==> src/rtl/pipe_pkg.sv <==
// Shared types and encodings for the pipeline hazard/forwarding controller.
package pipe_pkg;

    // Per-stage tag flags; the destination address is added by the user
    // because its width is a module parameter.
    typedef struct packed {
        logic valid;
        logic regWrite;
    } tag_flags_t;

    // EX-stage operand source selects.
    typedef enum logic [1:0] {
        FWD_REGFILE = 2'b00,
        FWD_EXMEM   = 2'b01,
        FWD_MEMWB   = 2'b10
    } fwd_sel_e;

    // Stage that resolves branches.
    localparam int unsigned BR_ID  = 1;
    localparam int unsigned BR_EX  = 2;
    localparam int unsigned BR_MEM = 3;

    // Encoding loaded into IF/ID on a flush (sll $0,$0,0).
    localparam logic [31:0] NOP_INSTR = 32'h0000_0000;

endpackage

==> src/rtl/fwd_match.sv <==
// Compares one EX-stage source register against the MEM and WB producers
// and returns the forwarding select for that operand.
module fwd_match
    import pipe_pkg::*;
#(
    parameter int unsigned REG_AW = 5
) (
    input  logic [REG_AW-1:0] srcAddr,
    input  logic              srcUsed,
    input  logic              memWrites,
    input  logic [REG_AW-1:0] memDst,
    input  logic              wbWrites,
    input  logic [REG_AW-1:0] wbDst,
    output logic [1:0]        sel
);

    logic srcLive;
    logic memHit;
    logic wbHit;

    // Youngest producer (MEM) wins over WB; register 0 never forwards.
    always_comb begin
        srcLive = srcUsed && (srcAddr != '0);
        memHit  = srcLive && memWrites && (memDst == srcAddr);
        wbHit   = srcLive && wbWrites && (wbDst == srcAddr);
        sel     = FWD_REGFILE;
        if (memHit) begin
            sel = FWD_EXMEM;
        end else if (wbHit) begin
            sel = FWD_MEMWB;
        end
    end

endmodule

==> src/rtl/pipe_hazard_ctrl.sv <==
// Hazard and forwarding controller for the 5-stage pipeline: tracks
// destination tags for EX/MEM/WB, drives stalls, flushes, forwarding
// selects and saturating hazard counters.
module pipe_hazard_ctrl
    import pipe_pkg::*;
#(
    parameter int unsigned REG_AW   = 5,
    parameter int unsigned NUM_SRC  = 2,
    parameter int unsigned BR_STAGE = 3,
    parameter int unsigned FWD_EN   = 1,
    parameter int unsigned CNT_W    = 16
) (
    input  logic                      Clk,
    input  logic                      Rst_n,
    input  logic                      id_valid,
    input  logic [NUM_SRC*REG_AW-1:0] id_src_addr,
    input  logic [NUM_SRC-1:0]        id_src_used,
    input  logic [REG_AW-1:0]         id_dst_addr,
    input  logic                      id_reg_write,
    input  logic                      id_mem_read,
    input  logic                      br_resolve,
    input  logic                      br_taken,
    input  logic                      ext_stall,
    output logic                      pc_write_en,
    output logic                      ifid_write_en,
    output logic                      ifid_flush,
    output logic                      idex_bubble,
    output logic                      exmem_bubble,
    output logic [2*NUM_SRC-1:0]      fwd_sel,
    output logic [CNT_W-1:0]          load_use_cnt,
    output logic [CNT_W-1:0]          flush_cnt
);

    typedef struct packed {
        tag_flags_t               f;
        logic                     memRead;
        logic [REG_AW-1:0]        dst;
        logic [NUM_SRC*REG_AW-1:0] src;
        logic [NUM_SRC-1:0]       used;
    } ex_tag_t;

    // Loads in MEM/WB already deliver their data, so mem_read is not kept there.
    typedef struct packed {
        tag_flags_t        f;
        logic [REG_AW-1:0] dst;
    } tag_t;

    ex_tag_t exTag;
    tag_t    memTag;
    tag_t    wbTag;

    logic loadUse;
    logic brTaken;
    logic incLoadUse;
    logic incFlush;
    logic [NUM_SRC-1:0][1:0] matchSel;

    function automatic logic regHit(input tag_flags_t f, input logic [REG_AW-1:0] dst,
                                    input logic [REG_AW-1:0] src, input logic used);
        return f.valid && f.regWrite && used && (src != '0) && (dst == src);
    endfunction

    // Load-use detection (every RAW on EX/MEM when forwarding is disabled).
    always_comb begin
        loadUse = 1'b0;
        for (int unsigned i = 0; i < NUM_SRC; i++) begin
            if (regHit(exTag.f, exTag.dst, id_src_addr[i*REG_AW +: REG_AW], id_src_used[i])
                && (exTag.memRead || (FWD_EN == 0))) begin
                loadUse = 1'b1;
            end
            if ((FWD_EN == 0)
                && regHit(memTag.f, memTag.dst, id_src_addr[i*REG_AW +: REG_AW], id_src_used[i])) begin
                loadUse = 1'b1;
            end
        end
        if (!id_valid) begin
            loadUse = 1'b0;
        end
    end

    // Pipeline enables: reset, then freeze, then taken branch, then load-use stall.
    always_comb begin
        brTaken       = br_resolve && br_taken;
        pc_write_en   = 1'b0;
        ifid_write_en = 1'b0;
        ifid_flush    = 1'b0;
        idex_bubble   = 1'b0;
        exmem_bubble  = 1'b0;
        incLoadUse    = 1'b0;
        incFlush      = 1'b0;
        if (!Rst_n || ext_stall) begin
            // everything held low
        end else if (brTaken) begin
            pc_write_en   = 1'b1;
            ifid_write_en = 1'b1;
            ifid_flush    = 1'b1;
            idex_bubble   = (BR_STAGE >= BR_EX);
            exmem_bubble  = (BR_STAGE == BR_MEM);
            incFlush      = 1'b1;
        end else if (loadUse) begin
            idex_bubble = 1'b1;
            incLoadUse  = 1'b1;
        end else begin
            pc_write_en   = 1'b1;
            ifid_write_en = 1'b1;
        end
    end

    // Shadow tag pipeline; bubbles invalidate wrong-path or stalled entries.
    always_ff @(posedge Clk) begin
        if (!Rst_n) begin
            exTag  <= '0;
            memTag <= '0;
            wbTag  <= '0;
        end else if (!ext_stall) begin
            wbTag             <= memTag;
            memTag.f.valid    <= exTag.f.valid && !exmem_bubble;
            memTag.f.regWrite <= exTag.f.regWrite;
            memTag.dst        <= exTag.dst;
            if (idex_bubble || !id_valid) begin
                exTag <= '0;
            end else begin
                exTag.f.valid    <= 1'b1;
                exTag.f.regWrite <= id_reg_write;
                exTag.memRead    <= id_mem_read;
                exTag.dst        <= id_dst_addr;
                exTag.src        <= id_src_addr;
                exTag.used       <= id_src_used;
            end
        end
    end

    // Saturating hazard counters.
    always_ff @(posedge Clk) begin
        if (!Rst_n) begin
            load_use_cnt <= '0;
            flush_cnt    <= '0;
        end else begin
            if (incLoadUse && (load_use_cnt != '1)) begin
                load_use_cnt <= load_use_cnt + CNT_W'(1);
            end
            if (incFlush && (flush_cnt != '1)) begin
                flush_cnt <= flush_cnt + CNT_W'(1);
            end
        end
    end

    for (genvar g = 0; g < NUM_SRC; g++) begin : gFwd
        fwd_match #(.REG_AW(REG_AW)) uMatch (
            .srcAddr   (exTag.src[g*REG_AW +: REG_AW]),
            .srcUsed   (exTag.f.valid && exTag.used[g]),
            .memWrites (memTag.f.valid && memTag.f.regWrite),
            .memDst    (memTag.dst),
            .wbWrites  (wbTag.f.valid && wbTag.f.regWrite),
            .wbDst     (wbTag.dst),
            .sel       (matchSel[g])
        );
    end

    // Forwarding selects, forced to regfile in reset or when forwarding is off.
    always_comb begin
        fwd_sel = '0;
        if (Rst_n && (FWD_EN != 0)) begin
            for (int unsigned i = 0; i < NUM_SRC; i++) begin
                fwd_sel[2*i +: 2] = matchSel[i];
            end
        end
    end

endmodule

==> config.mk <==
export PLATFORM = ihp-sg13g2
export DESIGN_NAME = pipe_hazard_ctrl
export DESIGN_NICKNAME = d
export VERILOG_FILES = /design/src/rtl/pipe_pkg.sv /design/src/rtl/fwd_match.sv /design/src/rtl/pipe_hazard_ctrl.sv
export SDC_FILE = /design/constraint.sdc
export NUM_CORES = 1
export LEC_CHECK = 0
export BUFFER_PORTS_ARGS = -buffer_cell sg13g2_buf_2
export CORE_MARGIN = 24
export CORE_UTILIZATION = 35
export DETAILED_ROUTE_END_ITERATION = 7
export PLACE_DENSITY_LB_ADDON = 0.15
export SETUP_SLACK_MARGIN = 0.1
export SLEW_MARGIN = 20
export SYNTH_ARGS = -nofsm -noshare
export SYNTH_HDL_FRONTEND = slang
export SYNTH_SLANG_ARGS = --single-unit
==> constraint.sdc <==
create_clock -name Clk -period 3.2 [get_ports Clk]
set_clock_uncertainty 0.15 [all_clocks]
set_input_delay 0.32 -clock Clk [delete_from_list [all_inputs] [get_ports Clk]]
set_output_delay 0.32 -clock Clk [all_outputs]
set_load 0.02 [all_outputs]
### After elaboration in Yosys (flattened, before gate mapping)

Cells that the tools add are included.

| storage, ports and cells | value |
|---|---|
| RAM bits | 0 |
| output and inout bits | 41 |
| memory bits (read-only) | 0 |
| latch bits | 0 |
| bits in registers | 66 |
| memories kept | 0 |
| input port bits | 25 |
| logic and storage cells | 79 |

| operators by class | value |
|---|---|
| muxes and demuxes | 19 |
| eq/ne operators | 8 |
| reductions and logical operators | 36 |
| multiply operators | 0 |
| shift-type cells | 0 |
| div/mod/pow operators | 0 |
| bitwise operators | 0 |
| $lt $le $gt $ge | 0 |
| add/subtract/negate cells | 2 |

Operators by type and width:

| kind | number |
|---|---|
| 16-bit by 1-bit adder with 16-bit output (second input constant) | 2 |
| 16-bit != test (second input constant) | 2 |
| 5-bit equality test | 6 |
| 1-bit logical AND | 27 |
| 20-bit two-way mux | 1 |
| 5-bit nonzero test | 4 |
| 1-bit two-way mux | 13 |
| 2-bit two-way mux | 4 |
| 4-bit two-way mux | 1 |
| 1-bit zero test | 3 |
| 1-bit logical OR | 2 |

### Depth between registers and ports, before layout

| depth | value |
|---|---|
| depth in word-level cells | 13 |
| mapped depth | 8 |
| mapped depth without buffers | 6 |

### By module

From an unflattened synthesis, not the netlist that was laid out.

| second synthesis, totals | value |
|---|---|
| cells, all modules | 423 |
| area, all modules | 6765.9 um2 |

By module, submodules not included:

| module | seq. area each (um2) | times used | area an instance (um2) | cells an instance |
|---|---|---|---|---|
| pipe_hazard_ctrl | 3233.3 | 1 | 6239.7 | 383 |
| fwd_match | 0.0 | 2 | 263.1 | 20 |

### Least setup slack after synthesis

Ideal clock, no wire load.

| path | value |
|---|---|
| path kind | input port to output port |
| start | input port id_src_addr[6] |
| end | output port pc_write_en |
| stages | 6 |
| arrival | 1.158 ns |
| setup slack | 1.572 ns |
| data required time | 2.730 ns |
| buffers on the path | 1 |
| cells stage by stage | or4_1 > a21oi_1 > nor4_1 > or2_1 > a21oi_1 > buf_1 |

| on the way | value |
|---|---|
| longest elaborated chain between the ends | 9 |
| elaborated cells on any way between the ends | 10 |
| classes of those cells | eq/ne (1); mux (5); reduce/logical (4) |

RTL lines:

| item | RTL line | RTL |
|---|---|---|
| start: declaration | pipe_hazard_ctrl.sv:16 | `input logic [NUM_SRC*REG_AW-1:0] id_src_addr,` |
| 5-bit nonzero test | pipe_hazard_ctrl.sv:60 | `return f.valid && f.regWrite && used && (src != '0) && (dst == src);` |
| 1-bit logical AND | pipe_hazard_ctrl.sv:60 |  |
| 1-bit logical AND * | pipe_hazard_ctrl.sv:60 |  |
| 1-bit logical AND * | pipe_hazard_ctrl.sv:68 | `&& (exTag.memRead \|\| (FWD_EN == 0))) begin` |
| 1-bit two-way mux * | pipe_hazard_ctrl.sv:67 | `if (regHit(exTag.f, exTag.dst, id_src_addr[i*REG_AW +: REG_AW], id_src_used[i])` |
| 1-bit two-way mux * | pipe_hazard_ctrl.sv:76 | `if (!id_valid) begin` |
| 1-bit two-way mux * (3 in a row) | -- |  |
| end: declaration | pipe_hazard_ctrl.sv:24 | `output logic pc_write_en,` |

Every way passes the cells marked *; elsewhere a longest branch is shown, timed or not.

### Final worst setup path

| path | value |
|---|---|
| start | register exTag[19] (netlist name) |
| end | output port idex_bubble |

| on the way | value |
|---|---|
| longest elaborated chain between the ends | 11 |
| elaborated cells on any way between the ends | 15 |
| classes of those cells | mux (6); reduce/logical (9) |

RTL lines:

| item | RTL line | RTL |
|---|---|---|
| start: declaration | pipe_hazard_ctrl.sv:48 | `ex_tag_t exTag;` |
| 1-bit logical AND * | pipe_hazard_ctrl.sv:60 |  |
| 1-bit logical AND (3 in a row) | pipe_hazard_ctrl.sv:60 |  |
| 1-bit logical AND | pipe_hazard_ctrl.sv:68 |  |
| 1-bit two-way mux | pipe_hazard_ctrl.sv:67 |  |
| 1-bit two-way mux * | pipe_hazard_ctrl.sv:67 |  |
| 1-bit two-way mux * | pipe_hazard_ctrl.sv:76 |  |
| 1-bit two-way mux * | pipe_hazard_ctrl.sv:100 | `end else if (loadUse) begin` |
| 1-bit two-way mux * | pipe_hazard_ctrl.sv:93 | `end else if (brTaken) begin` |
| 1-bit two-way mux * | pipe_hazard_ctrl.sv:91 | `if (!Rst_n \|\| ext_stall) begin` |
| end: declaration | pipe_hazard_ctrl.sv:27 | `output logic idex_bubble,` |

Marked as above.

==> run_results.csv <==
group,metric,value,unit
placement,hpwl,10700,microns
min_path,hold_start,"id_dst_addr[3]",
timing,fmax,507,MHz
drt,ant_nets,0,
timing,hold_viol_final,0,
floorplan,die_x,185,microns
cts,cts_buffers,17,
synth,synth_seq_cells,66,
run,cap_violations,0,
cts,cts_buffer_depth,2,
min_path,hold_path_class,"input pin to register",
timing,rsz0062_at_grt,"no",
final_layout,antenna_cells,0,
grt,grt_max_degree,17,
grt,grt_pass1_vias,3255,
timing,period_needed,1.97,ns
drt,wl_per_cell,22.8,microns
cts,cts_resized,0,
placement,io_buffers,65,
timing,tightest_slew,0.363,ns
placement,place.gp.congestion,0.539,
setup_path,worstPathRequired,2.73,ns
grt,grt_pass1_wl,21000,microns
final_layout,most-common-layout-cells,"dfrbpq_1 (66), tiehi (66), buf_2 (65)",
synth,seq_area_frac_synth,0.492,
synth,ys_types,31,
power_and_ir_drop,ir_drop,0.00175,V
drt,routed-wl-metal4,300,microns
floorplan,num_rows,35,
floorplan,start_util,0.363,
final_layout,nNetsFinal,603,
final_layout,area_delta_synth_final,24.8,%
synth,yosysTopAreaCellShare,0.492,
cts,cts_root_buffer,"buf_4",
setup_path,ff2ff_path_depth,7,
floorplan,die-area,34200,sq um
synth,syn_area_per_cell,15.6,sq um
drt,metal3_length,5860,microns
floorplan,n_tap_cell,0,
synth,ys_top_cells_by_area,"dfrbpq_1 (49%), xnor2_1 (6.4%), nand2_1 (6.0%)",
setup_path,r2r_setup_slack,1.46,ns
drt,vias_per_cell,5.35,
drt,post-route-drc-count,0,
synth,synth_top_area_cell,"dfrbpq_1",
cts,clock-sinks,66,
cts,clk_latency,0.33,ns
synth,synth_flop_cell,"dfrbpq_1",
timing,drv_slew,0,
cts,cts_tree,"done",
timing,min_period_over_period,0.616,
setup_path,cp.arrival,1.50,ns
floorplan,ioPinCount,66,
timing,slew_headroom,0.855,
power_and_ir_drop,p_per_area,227,nW/um^2
final_layout,final_area,8200,sq um
setup_path,critPathLaunchType,"register",
power_and_ir_drop,p_leak,641,nW
min_path,min_delay_worst_endpoint,"exTag[15]",
drt,dr.pass1.iters,4,
timing,drv_fanout,1,
status,status,"complete, but fails checks",
grt,antenna_found_initial,0,
min_path,min_path_cells,3,
status,violations,"fanout limit",
timing,setup_tns,0,ns
floorplan,dieHeight,185,microns
drt,dr_total_vias,3156,
final_layout,seq_area,3230,sq um
setup_path,crit_fanout,6,
setup_path,crit_path_end_kind,"output port",
placement,dpl_cell_area,7620,sq um
synth,synthesis.instances,422,
cts,cts_setup_buffers,0,
drt,wl_metal2,7320,microns
drt,drt-total-wl,13500,microns
floorplan,fp.coreArea,18100,sq um
setup_path,critPathKind,"register to output port",
cts,cts_hold_buf,6,
drt,first_iter_violations,247,
synth,yosysWarnings,1,
final_layout,fillers,1164,
cts,clk_pin_slew,0.03,ns
setup_path,r2r-start,"exTag[19]",
setup_path,r2r-end,"load_use_cnt[5]",
final_layout,multi_input_area,2990,sq um
final_layout,drive_above_1_share,0.144,
grt,grt_usage,0.0552,
timing,setup_violations,0,
grt,grt_overflow,0,
synth,syn-cell-area,6570,sq um
cts,h-tree-depth,4,
==> power by group <==
| group | switching (mW) | internal [mW] |
|---|---|---|
| Clock | 0.254 | 0.390 |
| Combinational | 0.0460 | 0.0339 |
| Sequential | 0.00904 | 1.13 |
==> flip-flops by register name, indices dropped and copies added (netlist names) <==
| name | count |
|---|---|
| exTag | 20 |
| flush_cnt | 16 |
| load_use_cnt | 16 |
| memTag | 7 |
| wbTag | 7 |
==> synth_stat cells (2+ instances only) <==
cell      count
mux2_1        4
or3_1         8
dfrbpq_1     66
nand3_1      16
nor2b_1       4
nand2b_1     17
nand2_1      54
and3_1        4
xnor2_1      29
or2_1         4
inv_1        33
xor2_1       12
or4_1         2
nor4_1       12
buf_1        14
nor2_1       34
a21oi_1      28
o21ai_1      33
nor3_1       10
and4_1        4
nand4_1      12
buf_2         5
and2_1        9
==> routing by layer <==
| metal | vias up | share of wire | track usage |
|---|---|---|---|
| Metal1 | 1721 | - | - |
| Metal2 | 1386 | 0.54 | 0.138 |
| Metal3 | 47 | 0.43 | 0.0867 |
| Metal4 | 2 | 0.022 | 0.00211 |
| Metal5 | - | 0.00045 | 0 |
==> per-stage QoR <==
step                 util  hold slack, ns  instances  total power [mW]  worst slack [ns]
floorplan               -           0.111        487              1.20              1.57
global placement    0.421           0.125        552              1.22              1.40
detailed placement  0.421           0.130        552              1.22              1.33
CTS                 0.452         0.00296        589              1.88              1.19
global route        0.453         0.00431        590              1.93              1.03
finish              0.453          0.0194        590              1.86              1.23
==> layout make-up <==
cell class | count | share of cell area
clock inverter | 14 | 0.00929
clock buffer | 17 | 0.0478
sequential | 66 | 0.394
inverter | 33 | 0.0219
multi-input combinational | 302 | 0.365
timing repair buffer | 92 | 0.104
tie | 66 | 0.0584
==> worst max-delay path: stages (launching register included) <==
cell and delay (ns):
dfrbpq_1 0.26, and4_1 0.21, nand2_1 0.07, nor4_1 0.15, or2_1 0.18, nor2_1 0.06, nor2_1 0.10, buf_2 0.13
==> logic make-up (layout without fill, tap and decap cells) <==
family                    Yosys count  in the layout  synth area share
and+or+nand+nor                   194            194             0.265
buffers and inverters              53            156            0.0519
DFF                                66             66             0.492
xor gates and xnor gates           41             41            0.0906
other                               1             66           0.00110
muxes                               4              4            0.0110
AOI/OAI and AO/OA                  63             63            0.0881
==> worst max-delay path by stage <==
stage	start	endpoint	slack [ns]
floorplan	id_src_addr[6]	pc_write_en	1.57
global placement	Rst_n	load_use_cnt[5]	1.40
detailed placement	Rst_n	load_use_cnt[5]	1.33
CTS	exTag[19]	idex_bubble	1.19
global route	exTag[19]	idex_bubble	1.03
finish	exTag[19]	idex_bubble	1.23
(Power assumes the default switching activity.)
